--- src/rtl/spi_regfile_pkg.sv ---
// -----------------------------------------------------------------------------
// spi_regfile_pkg
// Shared types and helpers for the parallel-lane SPI register-file slave.
//   state_e  : frame FSM states (CMD is only a name; the command is consumed
//              on the IDLE edge, so CMD is never actually entered)
//   RW_BIT   : command-beat bit that selects read (1) or write (0)
//   INC_BIT  : command-beat bit that enables pointer auto-increment
//   is_ro    : tells whether a register address is read-only under a mask
// -----------------------------------------------------------------------------
package spi_regfile_pkg;

  typedef enum logic [2:0] {
    IDLE = 3'd0,
    CMD  = 3'd1,
    WR   = 3'd2,
    RD   = 3'd3,
    SYNC = 3'd4
  } state_e;

  // Widest read-only mask the is_ro helper accepts (256 registers).
  localparam int unsigned MASK_MAX   = 256;
  localparam int unsigned MASK_IDX_W = 8;

  function automatic int unsigned RW_BIT(input int unsigned busWidth);
    return busWidth - 1;
  endfunction

  function automatic int unsigned INC_BIT(input int unsigned busWidth);
    return busWidth - 2;
  endfunction

  function automatic logic is_ro(input int unsigned addr,
                                 input logic [MASK_MAX-1:0] mask);
    logic result;
    result = 1'b0;
    if (addr < MASK_MAX) begin
      result = mask[addr[MASK_IDX_W-1:0]];
    end
    return result;
  endfunction

endpackage

--- src/rtl/spi_regfile_slave_if.sv ---
// -----------------------------------------------------------------------------
// spi_regfile_slave_if
// Parallel-lane SPI bus between the host (master) and the register-file slave.
//   cs_n : frame select, active low
//   mosi : BUS_WIDTH-wide data from host
//   miso : BUS_WIDTH-wide data to host
// -----------------------------------------------------------------------------
interface spi_regfile_slave_if #(
  parameter int BUS_WIDTH = 8
);
  logic                 cs_n;
  logic [BUS_WIDTH-1:0] mosi;
  logic [BUS_WIDTH-1:0] miso;

  modport master (output cs_n, output mosi, input miso);
  modport slave  (input cs_n, input mosi, output miso);
endinterface

--- src/rtl/spi_regfile_mem.sv ---
// -----------------------------------------------------------------------------
// spi_regfile_mem
// Register array behind the SPI slave.
//   clk, rst : clock and synchronous active-high reset (clears all storage)
//   we       : write enable; the caller only asserts it for writable slots
//   waddr    : write address
//   wdata    : write data
//   raddr    : combinational read address
//   rdata    : read data at raddr (read-only slots return ro_in)
//   ro_in    : flat values for the read-only slots, slice i = register i
//   regs_q   : flat view of every register, read-only slots show ro_in
// -----------------------------------------------------------------------------
module spi_regfile_mem #(
  parameter int BUS_WIDTH  = 8,
  parameter int ADDR_WIDTH = 4,
  parameter logic [(2**ADDR_WIDTH)-1:0] RO_MASK = 'h0001
) (
  input  logic                                   clk,
  input  logic                                   rst,
  input  logic                                   we,
  input  logic [ADDR_WIDTH-1:0]                  waddr,
  input  logic [BUS_WIDTH-1:0]                   wdata,
  input  logic [ADDR_WIDTH-1:0]                  raddr,
  output logic [BUS_WIDTH-1:0]                   rdata,
  input  logic [(2**ADDR_WIDTH)*BUS_WIDTH-1:0]   ro_in,
  output logic [(2**ADDR_WIDTH)*BUS_WIDTH-1:0]   regs_q
);

  localparam int NUM_REGS = 2 ** ADDR_WIDTH;

  logic [BUS_WIDTH-1:0] mem_q [NUM_REGS];
  logic [BUS_WIDTH-1:0] view  [NUM_REGS];

  // Storage for the writable slots. Read-only slots are never written, so
  // their flops stay at zero and fall away in synthesis.
  always_ff @(posedge clk) begin
    if (rst) begin
      for (int i = 0; i < NUM_REGS; i++) begin
        mem_q[i] <= '0;
      end
    end else if (we) begin
      mem_q[waddr] <= wdata;
    end
  end

  // Substitute the fabric value for read-only slots so that both the host
  // read path and the flat fabric view see ro_in live.
  always_comb begin
    for (int i = 0; i < NUM_REGS; i++) begin
      view[i] = RO_MASK[i] ? ro_in[i*BUS_WIDTH +: BUS_WIDTH] : mem_q[i];
    end
  end

  // Flatten the register view and serve the read port.
  always_comb begin
    regs_q = '0;
    for (int i = 0; i < NUM_REGS; i++) begin
      regs_q[i*BUS_WIDTH +: BUS_WIDTH] = view[i];
    end
    rdata = view[raddr];
  end

endmodule

--- src/rtl/spi_regfile_slave.sv ---
// -----------------------------------------------------------------------------
// spi_regfile_slave
// Frame-based register-file slave on a parallel MOSI/MISO bus clocked by sclk.
// The first beat of a frame is a command {rw, inc, .., addr}; the remaining
// beats are burst data written to or read from the register file.
//   clk        : system clock, doubles as sclk
//   rst        : synchronous active-high reset
//   spi        : slave modport carrying cs_n, mosi and registered miso
//   ro_in      : values for the read-only registers, slice i = register i
//   regs_q     : flat view of the register file
//   wr_stb     : one-cycle pulse per accepted write
//   wr_addr    : address of that write
//   wr_data    : data of that write
//   busy       : high while a frame is in progress
//   frame_done : one-cycle pulse on the first cycle cs_n is high after a frame
// -----------------------------------------------------------------------------
module spi_regfile_slave
  import spi_regfile_pkg::*;
#(
  parameter int BUS_WIDTH  = 8,
  parameter int ADDR_WIDTH = 4,
  parameter logic [(2**ADDR_WIDTH)-1:0] RO_MASK = 'h0001
) (
  input  logic                                 clk,
  input  logic                                 rst,
  spi_regfile_slave_if.slave                   spi,
  input  logic [(2**ADDR_WIDTH)*BUS_WIDTH-1:0] ro_in,
  output logic [(2**ADDR_WIDTH)*BUS_WIDTH-1:0] regs_q,
  output logic                                 wr_stb,
  output logic [ADDR_WIDTH-1:0]                wr_addr,
  output logic [BUS_WIDTH-1:0]                 wr_data,
  output logic                                 busy,
  output logic                                 frame_done
);

  localparam int RwBit  = int'(RW_BIT(BUS_WIDTH));
  localparam int IncBit = int'(INC_BIT(BUS_WIDTH));

  if (ADDR_WIDTH < 1 || ADDR_WIDTH > BUS_WIDTH - 2) begin : gBadAddrWidth
    $error("spi_regfile_slave: ADDR_WIDTH must lie in 1..BUS_WIDTH-2");
  end
  if ((2 ** ADDR_WIDTH) > MASK_MAX) begin : gBadRegCount
    $error("spi_regfile_slave: register count exceeds the read-only mask helper");
  end

  state_e                state_q, state_d;
  logic [ADDR_WIDTH-1:0] ptr_q, ptr_d;
  logic                  inc_q, inc_d;
  logic [BUS_WIDTH-1:0]  miso_q, miso_d;
  logic                  wrStb_q, wrStb_d;
  logic [ADDR_WIDTH-1:0] wrAddr_q, wrAddr_d;
  logic [BUS_WIDTH-1:0]  wrData_q, wrData_d;
  logic                  busy_q, busy_d;
  logic                  frameDone_q, frameDone_d;

  logic                  memWe;
  logic [ADDR_WIDTH-1:0] rdAddr;
  logic [BUS_WIDTH-1:0]  rdData;
  logic [ADDR_WIDTH-1:0] cmdAddr;
  logic                  cmdRead;
  logic                  cmdInc;
  logic                  ptrIsRo;

  assign cmdAddr = spi.mosi[ADDR_WIDTH-1:0];
  assign cmdRead = spi.mosi[RwBit];
  assign cmdInc  = spi.mosi[IncBit];
  assign ptrIsRo = is_ro(32'(ptr_q), MASK_MAX'(RO_MASK));

  // On the command edge the read has to come from the address inside the
  // beat itself so that data appears one cycle after the command.
  assign rdAddr = (state_q == IDLE) ? cmdAddr : ptr_q;

  spi_regfile_mem #(
    .BUS_WIDTH (BUS_WIDTH),
    .ADDR_WIDTH(ADDR_WIDTH),
    .RO_MASK   (RO_MASK)
  ) uMem (
    .clk   (clk),
    .rst   (rst),
    .we    (memWe),
    .waddr (ptr_q),
    .wdata (spi.mosi),
    .raddr (rdAddr),
    .rdata (rdData),
    .ro_in (ro_in),
    .regs_q(regs_q)
  );

  // Frame sequencing: decode the command in IDLE, then stream burst beats
  // until cs_n rises. A reset that lands mid-frame parks us in SYNC until
  // the host closes that frame, so its leftover beats are never decoded.
  always_comb begin
    state_d     = state_q;
    ptr_d       = ptr_q;
    inc_d       = inc_q;
    miso_d      = miso_q;
    memWe       = 1'b0;
    wrStb_d     = 1'b0;
    wrAddr_d    = '0;
    wrData_d    = '0;
    frameDone_d = 1'b0;

    case (state_q)
      SYNC: begin
        if (spi.cs_n) begin
          state_d = IDLE;
        end
      end

      IDLE: begin
        if (!spi.cs_n) begin
          inc_d = cmdInc;
          if (cmdRead) begin
            state_d = RD;
            miso_d  = rdData;
            ptr_d   = cmdAddr + ADDR_WIDTH'(cmdInc);
          end else begin
            state_d = WR;
            ptr_d   = cmdAddr;
          end
        end
      end

      WR: begin
        if (spi.cs_n) begin
          state_d     = IDLE;
          miso_d      = '0;
          frameDone_d = 1'b1;
        end else begin
          if (!ptrIsRo) begin
            memWe    = 1'b1;
            wrStb_d  = 1'b1;
            wrAddr_d = ptr_q;
            wrData_d = spi.mosi;
          end
          ptr_d = ptr_q + ADDR_WIDTH'(inc_q);
        end
      end

      RD: begin
        if (spi.cs_n) begin
          state_d     = IDLE;
          miso_d      = '0;
          frameDone_d = 1'b1;
        end else begin
          miso_d = rdData;
          ptr_d  = ptr_q + ADDR_WIDTH'(inc_q);
        end
      end

      default: begin
        state_d = IDLE;
      end
    endcase

    busy_d = (state_d == WR) || (state_d == RD);
  end

  // State and output registers. Reset wins over any beat on the same edge.
  always_ff @(posedge clk) begin
    if (rst) begin
      state_q     <= spi.cs_n ? IDLE : SYNC;
      ptr_q       <= '0;
      inc_q       <= 1'b0;
      miso_q      <= '0;
      wrStb_q     <= 1'b0;
      wrAddr_q    <= '0;
      wrData_q    <= '0;
      busy_q      <= 1'b0;
      frameDone_q <= 1'b0;
    end else begin
      state_q     <= state_d;
      ptr_q       <= ptr_d;
      inc_q       <= inc_d;
      miso_q      <= miso_d;
      wrStb_q     <= wrStb_d;
      wrAddr_q    <= wrAddr_d;
      wrData_q    <= wrData_d;
      busy_q      <= busy_d;
      frameDone_q <= frameDone_d;
    end
  end

  assign spi.miso   = miso_q;
  assign wr_stb     = wrStb_q;
  assign wr_addr    = wrAddr_q;
  assign wr_data    = wrData_q;
  assign busy       = busy_q;
  assign frame_done = frameDone_q;

endmodule

--- src/flat_wrapper.sv ---
// flat-port wrapper written by rule: the top's interface ports become plain ports
module spi_regfile_slave_flat import spi_regfile_pkg::*;
#(
  parameter int BUS_WIDTH  = 8,
  parameter int ADDR_WIDTH = 4,
  parameter logic [(2**ADDR_WIDTH)-1:0] RO_MASK = 'h0001
)
  (clk, rst, ro_in, regs_q, wr_stb, wr_addr, wr_data, busy, frame_done, spi_cs_n, spi_mosi, spi_miso);
  spi_regfile_slave_if #(.BUS_WIDTH(BUS_WIDTH)) spi_i ();
  input  logic clk;
  input  logic rst;
  input  logic [(2**ADDR_WIDTH)*BUS_WIDTH-1:0] ro_in;
  output logic [(2**ADDR_WIDTH)*BUS_WIDTH-1:0] regs_q;
  output logic wr_stb;
  output logic [ADDR_WIDTH-1:0] wr_addr;
  output logic [BUS_WIDTH-1:0] wr_data;
  output logic busy;
  output logic frame_done;
  input wire logic [$bits(spi_i.cs_n)-1:0] spi_cs_n;
  input wire logic [$bits(spi_i.mosi)-1:0] spi_mosi;
  output wire logic [$bits(spi_i.miso)-1:0] spi_miso;
  assign spi_i.cs_n = spi_cs_n;
  assign spi_i.mosi = spi_mosi;
  assign spi_miso = spi_i.miso;
  spi_regfile_slave #(.BUS_WIDTH(BUS_WIDTH), .ADDR_WIDTH(ADDR_WIDTH), .RO_MASK(RO_MASK)) u_core (.clk(clk), .rst(rst), .spi(spi_i), .ro_in(ro_in), .regs_q(regs_q), .wr_stb(wr_stb), .wr_addr(wr_addr), .wr_data(wr_data), .busy(busy), .frame_done(frame_done));
endmodule
--- config.mk ---
export PLATFORM = ihp-sg13g2
export DESIGN_NAME = spi_regfile_slave_flat
export DESIGN_NICKNAME = d
export VERILOG_FILES = /design/src/rtl/spi_regfile_pkg.sv /design/src/rtl/spi_regfile_slave_if.sv /design/src/rtl/spi_regfile_mem.sv /design/src/rtl/spi_regfile_slave.sv /design/src/flat_wrapper.sv
export SDC_FILE = /design/constraint.sdc
export NUM_CORES = 1
export LEC_CHECK = 0
export ABC_AREA = 1
export BUFFER_PORTS_ARGS = -buffer_cell sg13g2_buf_1
export CAP_MARGIN = 20
export CORE_MARGIN = 24
export CORE_UTILIZATION = 52
export DETAILED_ROUTE_END_ITERATION = 6
export HOLD_SLACK_MARGIN = 0.02
export PLACE_DENSITY = 0.92
export SLEW_MARGIN = 40
export SYNTH_ARGS = -nofsm -noshare
export SYNTH_HDL_FRONTEND = slang
export SYNTH_SLANG_ARGS = --single-unit
--- constraint.sdc ---
create_clock -name clk -period 1.7 [get_ports clk]
set_input_delay 0.34 -clock clk [delete_from_list [all_inputs] [get_ports clk]]
set_output_delay 0.34 -clock clk [all_outputs]
set_load 0.03 [all_outputs]
==> metrics.txt, run 1 <==
Clock transition at path regs 0.03 ns; hold buffers post-CTS 0; Critical Path Sink Type register; total internal power 7.962 mW; Max Fclk between 0.5 and 0.6 GHz; Routed Metal2 length approximately 19000 µm; CTS H-tree lvls 5; worst reg-to-reg path cell count 13; area growth from synthesis to layout 28.73%; number of design-rule violations left by the first detailed-router iteration 717; starting density of the core 53.43%; max_cap viols 0; DRC viols 0; Final ANT Viol Nets 0; share of the clock period used by the worst path after layout 98.98%; clock share of power 40.9%; Root Buffer Master buf_8; capturing point of the worst reg2reg path u_core.spi.miso[1]; post-synth design cell area about 0.014 mm²; origin of the worst min-delay path rst; violations in the final reports max-fanout violations; Metal4 wirelength from detailed routing slightly above 3000 µm; number of global-route vias before repair 7200; worst endpoint required time just under 2 ns; area used by sequential logic in the layout 0.007399 mm²; Placed Instances 1217; worst reg2reg startpoint u_core.state_q[0]; yosys synthesis warning count 1; IR drop worst, VDD 0.008439 V; maximum fanout along the worst path 8; slew at the pin closest to its max-slew limit ~0.33 ns; cts bufs inserted 49; Worst Hold End u_core.wr_stb; Unique masters post-synth 26; worst slew slack as a fraction of its limit 86.74%; post-detailed-routing wire length 38090 µm; Rows 42; Taps Inserted 0; Seq cells post-synth 151; total I/O pin count 290; area of combinational cells with multiple inputs 0.005592 mm²; Detail Placement HPWL 29660 µm; Horiz. Die Dim approximately 210 µm; number of vias per cell 5.860; most frequent standard cell in the layout excluding fill and tap cells buf_1; clock latency on the worst-skew pair 0.37 ns; arrival time of the worst setup path 1.91 ns; clock tree sinks 151; Worst Clk Skew between 0.007 and 0.008 ns; number of antenna violations at the first check in global routing 0; routability congestion estimate from global placement 0.5610; net switching component of the power between 1.5 and 2 mW; share of total power in sequential cells about half; Die Span Y 210.9 µm; number of max-slew violations in the final report 0; worst-case register-to-register setup slack about 0.017 ns; total count of hold-check failures in the final report 0; first-pass GRT wire length 54990 µm; Cells after Synth 878; type of the worst setup path register to register; count of filler cells inserted in the layout 1221; hold path depth 2; Final Critical Period 1.683 ns; layout cell share with drive strength beyond 1 around 10%; commonest cells after routing, fill and taps aside buf_1 (220), nand2_1 (177), tiehi (151), dfrbpq_1 (150), nand3_1 (132); maximum root-to-sink buffer count 3; leakage component of the power 617.5 nW; final core utilization 68.79%; number of buffers inserted by port buffering 169; highest routed layer Metal5; detailed-routing iteration count for the pre-antenna-repair pass 5; result of the run complete, but fails checks; synthesized area per cell 15.72 µm²; element type at the critical path start register; Gate power share a little under a tenth; clock tree from TritonCTS built; number of nets in the layout 1410; pins over their fanout limit 1; placeable core region 0.02583 mm²; die footprint between 0.04 and 0.05 mm²; Pwr Density 554.4 mW/mm²; Congestion Overflow GR 0; overall via count from detail_route around 7500; sum of Metal3 wire segment lengths after detailed routing 16390 µm; hold crit path type input port to register; routed wire length per instance a little under 30 µm; switching share of total power 19.16%; pin count of the biggest net entering global routing 17; final setup violation count 0; final antenna diode count 0; final instance count without filler cells around 1300; global router's overall resource usage 11.08%; register area share after synthesis between 50% and 60%
## layout make-up
class / instances / share of cell area, %
clock inverter: 9 / 0.2757
timing repair buffer: 245 / 10.70
inverter: 39 / 1.287
clock buffer: 49 / 8.464
multi-input combinational: 634 / 31.47
sequential: 151 / 41.64
tie: 151 / 6.167
## timing repair
action / 4_1_cts / 5_1_grt
gates resized for setup: 0 / 8
setup buffers: 0 / 4
endpoints found under the setup margin: 0 / 9
## worst max-delay path: stages, from the launching register on
cell and delay (ns):
dfrbpq_2 0.20, nor2_2 0.08, nand2_2 0.13, buf_1 0.11, nand2_1 0.05, nand2_2 0.18, buf_2 0.15, nand2b_1 0.05
nand3_1 0.10, nand3_1 0.06, nand3_1 0.13, nand2_1 0.09, nand2_1 0.10, a21oi_1 0.11
## cells in the mapped netlist, drive strengths merged
master | n | area (µm²)
inv | 39 | 228.6
dfrbpq | 151 | 7397
nor2 | 28 | 210.5
nand3b | 2 | 25.40
tiehi | 1 | 7.258
a21o | 1 | 12.70
a22oi | 1 | 10.85
xnor2 | 2 | 29.03
a221oi | 1 | 14.52
nand2b | 88 | 798.3
nor3 | 13 | 168.7
a21oi | 36 | 408.2
nand3 | 132 | 1198
buf | 53 | 586.1
nor2b | 1 | 9.072
o21ai | 128 | 1161
nand2 | 201 | 1539
## how the worst max path moves through the flow
stage / from / to / cells past startpoint
6_report: u_core.state_q[0] / u_core.spi.miso[1] / 13
5_1_grt: u_core.state_q[2] / u_core.spi.miso[1] / 13
3_5_place_dp: spi_mosi[2] / u_core.spi.miso[4] / 13
3_3_place_gp: spi_mosi[2] / u_core.spi.miso[4] / 13
2_1_floorplan: spi_mosi[2] / u_core.spi.miso[2] / 12
4_1_cts: u_core.state_q[0] / u_core.spi.miso[5] / 11
## layer usage
layer / up-vias / track usage (%)
Metal1: 3695 / -
Metal2: 3395 / 27.35
Metal3: 384 / 17.25
Metal4: 15 / 0.9009
Metal5: - / 0
## registers in the layout, summed over array words and instances (netlist names)
name               flops
u_core.wr_data         8
u_core.frame_done      1
u_core.wr_addr         4
u_core.ptr_q           4
u_core.ptrIsRo         1
u_core.uMem.mem_q    120
u_core.state_q         3
u_core.spi.miso        8
u_core.wr_stb          1
u_core.inc_q           1
## kinds of logic (layout without fill, tap and decap cells)
group | Yosys count | count (layout) | synth area share (%)
AOI/OAI and AO/OA | 167 | 167 | 11.65
xor gates and xnor gates | 2 | 2 | 0.2103
buffers and inverters | 92 | 342 | 5.902
DFF | 151 | 151 | 53.59
other | 1 | 151 | 0.05258
and+or+nand+nor | 465 | 465 | 28.60
## stage by stage
step | cell area, µm² | TNS, ns | worst slack [ns] | power [mW] | hold slack, ns
after CTS | 17720 | 0 | 0.07900 | 9.831 | 0.1296
after global routing | 17770 | -0.1279 | -0.07055 | 10.12 | 0.1350
after detailed placement | 16170 | 0 | 0.04370 | 5.815 | 0.2626
final | 17770 | 0 | 0.01727 | 9.851 | 0.1497
after floorplan | 14890 | 0 | 0.3656 | 5.576 | 0.2495
after global placement | 16170 | 0 | 0.07571 | 5.793 | 0.2577
## power groups by stage
stage / Sequential (mW) / Clock, mW / Combinational (mW)
2_1_floorplan: 4.94 / 0 / 0.638
3_3_place_gp: 4.92 / 0 / 0.868
3_5_place_dp: 4.93 / 0 / 0.889
4_1_cts: 4.89 / 4.05 / 0.896
5_1_grt: 4.89 / 4.21 / 1.02
6_report: 4.89 / 4.03 / 0.930
Power figures use the tool's default switching activity.
==> inputs of run 2 (changes only) <==
--- a/config.mk
+++ b/config.mk
@@ -12,7 +12,7 @@
 export CORE_UTILIZATION = 52
 export DETAILED_ROUTE_END_ITERATION = 6
 export HOLD_SLACK_MARGIN = 0.02
-export PLACE_DENSITY = 0.92
+export PLACE_DENSITY = 0.83
 export SLEW_MARGIN = 40
 export SYNTH_ARGS = -nofsm -noshare
 export SYNTH_HDL_FRONTEND = slang
==> run 2 against run 1 <==
Compared with the run above:
- the flow still finishes with violations (max-fanout violations)
- power grew 0.52%
- critical path type unchanged
- via count is 0.57% lower
- wire length down 0.50%
- final area up 0.82%
==> metrics.txt, run 2 (same netlist as run 1, synthesis figures left out) <==
Pwr Density 552.7 mW/mm² (-0.30%); hold crit path type input port to register; placeable core region 0.02583 mm² (unchanged); Biggest register u_core.uMem.mem_q; IR drop worst, VDD 0.01111 V (+32%); max FFs per register 120 (unchanged); element type at the critical path start register; die footprint 0.04449 mm² (unchanged); layout cell share with drive strength beyond 1 9.884% (-0.13 points); setup repair after global routing missed its margin true; detailed-routing iteration count for the pre-antenna-repair pass 7 (+2); max_cap viols 0 (unchanged); number of design-rule violations left by the first detailed-router iteration 645 (-10%); switching share of total power 19.51% (+0.34 points); net switching component of the power 1.931 mW (+2.3%); Max Fclk 0.6313 GHz (+6.2%); Clock transition at path regs 0.02 ns (about the same); number of antenna violations at the first check in global routing 0 (unchanged); slew at the pin closest to its max-slew limit 0.3320 ns (-0.0003331 ns); Detail Placement HPWL 29810 µm (+0.49%); Worst Clk Skew 0.02500 ns (+0.01796 ns); global router's overall resource usage 11.12% (+0.041 points); number of global-route vias before repair 7333 (+1.8%); overall via count from detail_route 7446 (-0.57%); hold buffers post-CTS 0 (unchanged); post-detailed-routing wire length 37900 µm (-0.50%); final antenna diode count 0 (unchanged); total count of hold-check failures in the final report 0 (unchanged); result of the run complete, but fails checks; slowest cell delay on critical path 0.21 ns (about the same); pin count of the biggest net entering global routing 17 (unchanged); total internal power 7.970 mW (about the same); number of nets in the layout 1427 (+1.2%); Rows 42 (unchanged); area growth from synthesis to layout 29.78%; total I/O pin count 290 (unchanged); number of vias per cell 5.750 (-1.9%); most frequent standard cell in the layout excluding fill and tap cells buf_1; starting density of the core 53.43% (unchanged); first-pass GRT wire length 55350 µm (+0.64%); number of buffers inserted by port buffering 169 (unchanged); clock tree sinks 151 (unchanged); Congestion Overflow GR 0 (unchanged); arrival time of the worst setup path 1.84 ns (-0.07 ns); worst reg-to-reg path cell count 12 (-1); commonest cells after routing, fill and taps aside buf_1 (237), nand2_1 (177), tiehi (151), dfrbpq_1 (150), nand3_1 (132); critical path cell sequence nor2_2, nand2_2, nand2_2, nand2_2, buf_2, nand2b_1, nand3_1, nand3_1, nand3_1, nand2_1, nand2_1, a21oi_1; Final Critical Period 1.584 ns (-0.09878 ns); share of total power in sequential cells 49.4% (-0.2 points); share of the clock period used by the worst path after layout 93.17% (-5.8 points); number of max-slew violations in the final report 0 (unchanged); cts bufs inserted 49 (unchanged); final setup violation count 0 (unchanged); Horiz. Die Dim 210.9 µm (unchanged); DRC viols 0 (unchanged); Die Span Y 210.9 µm (unchanged); clock tree from TritonCTS built; hold path depth 2 (unchanged); Final ANT Viol Nets 0 (unchanged); leakage component of the power 594.3 nW (-3.7%); Gate power share 9.6% (+0.2 points); worst-path cell with the longest stage delay dfrbpq_1; maximum fanout along the worst path 8 (unchanged); Root Buffer Master buf_8; area used by sequential logic in the layout 0.007399 mm² (unchanged); count of filler cells inserted in the layout 1286 (+5.3%); worst endpoint required time 1.96 ns (+0.03 ns); maximum root-to-sink buffer count 3 (unchanged); Fin Setup TNS 0 ns (unchanged); dpl ws 0.06748 ns (+0.02378 ns); Taps Inserted 0 (unchanged); pins over their fanout limit 1 (unchanged); CTS H-tree lvls 5 (unchanged); routability congestion estimate from global placement 0.5618 (+0.14%); worst path setup slack after routing 0.1161 ns (+0.09878 ns); type of the worst setup path register to register; clock share of power 41.1% (+0.2 points); Critical Path Sink Type register; area of combinational cells with multiple inputs 0.005592 mm² (unchanged); worst slew slack as a fraction of its limit 86.76% (about the same); routed wire length per instance 29.27 µm (-1.8%); violations in the final reports max-fanout violations; clock latency on the worst-skew pair 0.39 ns (+0.02 ns)
-- run 2: changes by cell type in the layout (fill, tap and decap cells not counted), sizes merged --
cell and change:
buf +17
-- run 2: timing repair --
item / CTS / global route
setup endpoints to repair: 0 / 41
hold endpoints to repair: 0 / 0
gates resized for setup: 0 / 11
setup buffers: 0 / 10
-- run 2: metrics by stage --
stage / cell area [µm²] / cells / power [mW] / utilization, % / hold slack [ns]
4_1_cts: 17770 / 1285 / 9.857 / 68.78 / 0.1470
3_3_place_gp: 16220 / 1227 / 5.807 / 62.77 / 0.2545
5_1_grt: 17920 / 1295 / 10.18 / 69.35 / 0.09973
3_5_place_dp: 16220 / 1227 / 5.823 / 62.77 / 0.2553
6_report: 17920 / 1295 / 9.902 / 69.35 / 0.1558
2_1_floorplan: 14890 / 1028 / 5.576 / - / 0.2495
-- run 2: area by class of cell --
cell class,count,share of cell area (%)
Multi-Input combinational cell,634,31.21
Timing Repair Buffer,262,11.42
Clock buffer,49,8.396
Sequential cell,151,41.30
Inverter,39,1.276
Tie cell,151,6.117
Clock inverter,9,0.2734
-- run 2: layer usage --
layer	GRT usage, %	wire, µm	part of all wire [%]
Metal5	0	13	0.034
Metal4	0.8421	2422	6.4
Metal3	17.70	16780	44
Metal2	27.02	18690	49
-- run 2: path summary, 6_finish.rpt --
kind                           from            endpoint  slack, ns
setup / recovery  u_core.state_q[2]  u_core.spi.miso[2]       0.12
hold / removal             spi_cs_n   u_core.state_q[2]       0.16
hold reg to reg      u_core.ptrIsRo       u_core.wr_stb       0.26
setup reg to reg  u_core.state_q[2]  u_core.spi.miso[2]       0.12
-- run 2: critical path, delay by kind of cell, from the launching register on --
kind,cells,cell delay (ns)
AO/OA/AOI/OAI,1,0.07
buffers and inverters,1,0.16
AND/OR/NAND/NOR,10,1.01
flip-flops,1,0.21
-- run 2: power by group through the flow --
stage	Sequential [mW]	Clock, mW	Combinational [mW]
4_1_cts	4.89	4.07	0.905
3_3_place_gp	4.92	0	0.882
3_5_place_dp	4.93	0	0.896
2_1_floorplan	4.94	0	0.638
6_report	4.89	4.07	0.948
5_1_grt	4.89	4.25	1.04
==> inputs of run 3 (changes only) <==
--- a/config.mk
+++ b/config.mk
@@ -12,8 +12,9 @@
 export CORE_UTILIZATION = 52
 export DETAILED_ROUTE_END_ITERATION = 6
 export HOLD_SLACK_MARGIN = 0.02
-export PLACE_DENSITY = 0.83
+export PLACE_DENSITY = 0.82
 export SLEW_MARGIN = 40
 export SYNTH_ARGS = -nofsm -noshare
 export SYNTH_HDL_FRONTEND = slang
+export SYNTH_HIERARCHICAL = 1
 export SYNTH_SLANG_ARGS = --single-unit
==> run 3 against run 2 <==
Compared with the run above:
- the flow still finishes with violations (max-fanout violations)
- synthesized area grew 5.4%
- flip-flop and latch count is the same
- count of clock-buffer cells in the layout is the same
- global-route usage shrank 0.10 points
- maximum frequency shrank 4.0%
- via count grew 10%
- utilization grew 1.8 points
==> metrics.txt, run 3 <==
result of the run complete, but fails checks; violations in the final reports max-fanout violations; commonest cells after routing, fill and taps aside buf_1 (251), nand2_1 (214), nand3_1 (170), tiehi (151), dfrbpq_1 (150); number of antenna violations at the first check in global routing 0 (unchanged); finished layout cell area 0.01931 mm² (+7.8%); pins over their fanout limit 1 (unchanged); final setup violation count 0 (unchanged); critical path cell sequence nor3_2, buf_2, nand2_1, o21ai_1, buf_4, buf_8, nand3_1, nand3_1, nand3_1, nand2_2, a21oi_2, nor3_2; clock tree sinks 151 (unchanged); setup repair after global routing missed its margin true; endpoint of the worst setup timing path u_core/spi.miso[4]; final instance count without filler cells 1453 (+12%); Worst Clk Skew 0.007986 ns (-0.01701 ns); placed cell areas 0.01726 mm² (+6.4%); most frequent standard cell in the layout excluding fill and tap cells buf_1; worst-case register-to-register setup slack 0.05 ns (-0.07 ns); total count of hold-check failures in the final report 0 (unchanged); max FFs per register 120 (unchanged); Cells after Synth 999 (+14%); overall via count from detail_route 8209 (+10%); logic depth of the worst path, buffers included 12 (unchanged); max_cap viols 0 (unchanged); worst path setup slack after routing 0.05013 ns (-0.06592 ns); first-pass GRT wire length 56650 µm (+2.4%); Placed Instances 1365 (+11%); slew at the pin closest to its max-slew limit 0.3408 ns (+0.008770 ns); maximum root-to-sink buffer count 3 (unchanged); dpl ws -0.1215 ns (-0.1890 ns); post-detailed-routing wire length 39680 µm (+4.7%); clock tree from TritonCTS built; top cells by count, synth nand2_1 (228), nand3_1 (170), dfrbpq_1 (151), inv_1 (97), o21ai_1 (96); Horiz. Die Dim 215.3 µm (+2.1%); Biggest register u_core/uMem/mem_q; final core utilization 71.10% (+1.8 points); GR Layer Usage Metal4 0.7608% (-0.081 points); Rows 43 (+2.4%); Final ANT Viol Nets 0 (unchanged); top cell type's share of synthesized area 50.84% (-2.8 points); total I/O pin count 290 (unchanged); routability congestion estimate from global placement 0.5284 (-5.9%); Critical Path Sink Type register; Taps Inserted 0 (unchanged); Unique masters post-synth 27 (+3.8%); hold crit path type input port to register; area growth from synthesis to layout 32.67%; layout cell share with drive strength beyond 1 16.59% (+6.7 points); Pwr Density 512.2 mW/mm² (-7.3%); register area share after synthesis 50.84% (-2.8 points); worst reg2reg startpoint u_core/state_q[0]; clock latency on the worst-skew pair 0.38 ns (about the same); starting density of the core 53.60% (+0.16 points); Max Fclk 0.6061 GHz (-4.0%); top cells by area in the synthesized netlist dfrbpq_1 (51%), nand2_1 (11%), nand3_1 (11%); number of vias per cell 5.650 (-1.7%); share of the clock period used by the worst path after layout 97.05% (+3.9 points); slowest cell delay on critical path 0.23 ns (+0.02 ns); area leader, netlist dfrbpq_1; element type at the critical path start register; Global Route Metal3 Usage 17.25% (-0.45 points); number of global-route vias before repair 7799 (+6.4%); Clock transition at path regs 0.02 ns (about the same); Root Buffer Master buf_8; Die Span Y 215.3 µm (+2.1%); worst-path cell with the longest stage delay buf_4; hold buffers post-CTS 0 (unchanged); yosys synthesis warning count 5 (+4); number of design-rule violations left by the first detailed-router iteration 600 (-7.0%); Critical path origin u_core/state_q[0]; CTS H-tree lvls 5 (unchanged); Design Power 9.889 mW (-0.13%); Seq cells post-synth 151 (unchanged); number of max-slew violations in the final report 0 (unchanged); type of the worst setup path register to register; cell with the most instances after synthesis nand2_1; DRC viols 0 (unchanged); maximum fanout along the worst path 8 (unchanged); worst reg-to-reg path cell count 12 (unchanged); hold path depth 2 (unchanged); delay-heaviest family, CP simple AND/OR/NAND/NOR gates; detailed-routing iteration count for the pre-antenna-repair pass 5 (-2); Detail Placement HPWL 30650 µm (+2.8%); most prevalent standard cell on the critical path nand3_1; Critical path buffers and inverters 3 (+2); prevailing post-synth register cell dfrbpq_1; synthesized area per cell 14.57 µm² (-7.4%); Most Crowded Layer GR Metal2; final antenna diode count 0 (unchanged); die footprint 0.04635 mm² (+4.2%); capturing point of the worst reg2reg path u_core/spi.miso[4]; routed wire length per instance 27.31 µm (-6.7%); number of buffers inserted by port buffering 169 (unchanged); post-synth design cell area 0.01455 mm² (+5.4%); Congestion Overflow GR 0 (unchanged); Final Critical Period 1.650 ns (+0.06592 ns); Metal2 Track Usage GR 27.23% (+0.22 points); worst slew slack as a fraction of its limit 86.41% (-0.35 points); IR drop worst, VDD 0.01436 V (+29%); pin count of the biggest net entering global routing 17 (unchanged); leakage component of the power 608.2 nW (+2.3%); placeable core region 0.02715 mm² (+5.1%); worst endpoint required time 1.94 ns (-0.02 ns); number of nets in the layout 1585 (+11%); arrival time of the worst setup path 1.89 ns (+0.05 ns); cts bufs inserted 49 (unchanged); global router's overall resource usage 11.02% (-0.10 points)
[run 3: repair_timing]
item	CTS	global route
gates resized for setup	1	46
setup buffers	15	15
setup endpoints to repair	57	128
pin swaps	5	23
[run 3: area by class of cell]
type	count	area, µm²
Multi-Input combinational cell	673	5989
Fill cell	1310	7845
Inverter	116	740.3
Tie cell	151	1096
Clock inverter	9	48.99
Sequential cell	151	7399
Clock buffer	49	1504
Timing Repair Buffer	304	2527
[run 3: metrics by stage]
step	TNS, ns	hold slack [ns]
global placement	-0.2084	0.2941
detailed placement	-4.068	0.2969
CTS	0	0.09093
finish	0	0.1067
global route	-0.1865	0.07682
floorplan	0	0.2757
[run 3: routing by layer]
| metal | wire (µm) | vias to the layer above |
|---|---|---|
| Metal5 | 94 | - |
| Metal1 | - | 4071 |
| Metal4 | 3025 | 12 |
| Metal2 | 19440 | 3701 |
| Metal3 | 17120 | 425 |
[run 3: worst min-delay path by stage]
stage / startpoint / end / slack [ns]
floorplan: u_core/inc_q / u_core/inc_q / 0.28
global placement: u_core/uMem/mem_q[12][6] / u_core/uMem/mem_q[12][6] / 0.29
detailed placement: u_core/uMem/mem_q[4][1] / u_core/uMem/mem_q[4][1] / 0.30
CTS: spi_cs_n / u_core/state_q[2] / 0.09
global route: spi_cs_n / u_core/state_q[2] / 0.08
finish: spi_cs_n / u_core/state_q[2] / 0.11
[run 3: kinds of logic after synthesis]
group	Yosys count	synth area share, %
xor+xnor	1	0.09975
buf+inv	173	8.566
other cells	2	0.09975
flops	151	50.84
simple gates	556	33.13
compound gates	116	7.269
[run 3: power by group]
| group | switching (mW) | internal (mW) |
|---|---|---|
| Combinational | 0.636 | 0.316 |
| Sequential | 0.0171 | 4.87 |
| Clock | 1.24 | 2.80 |
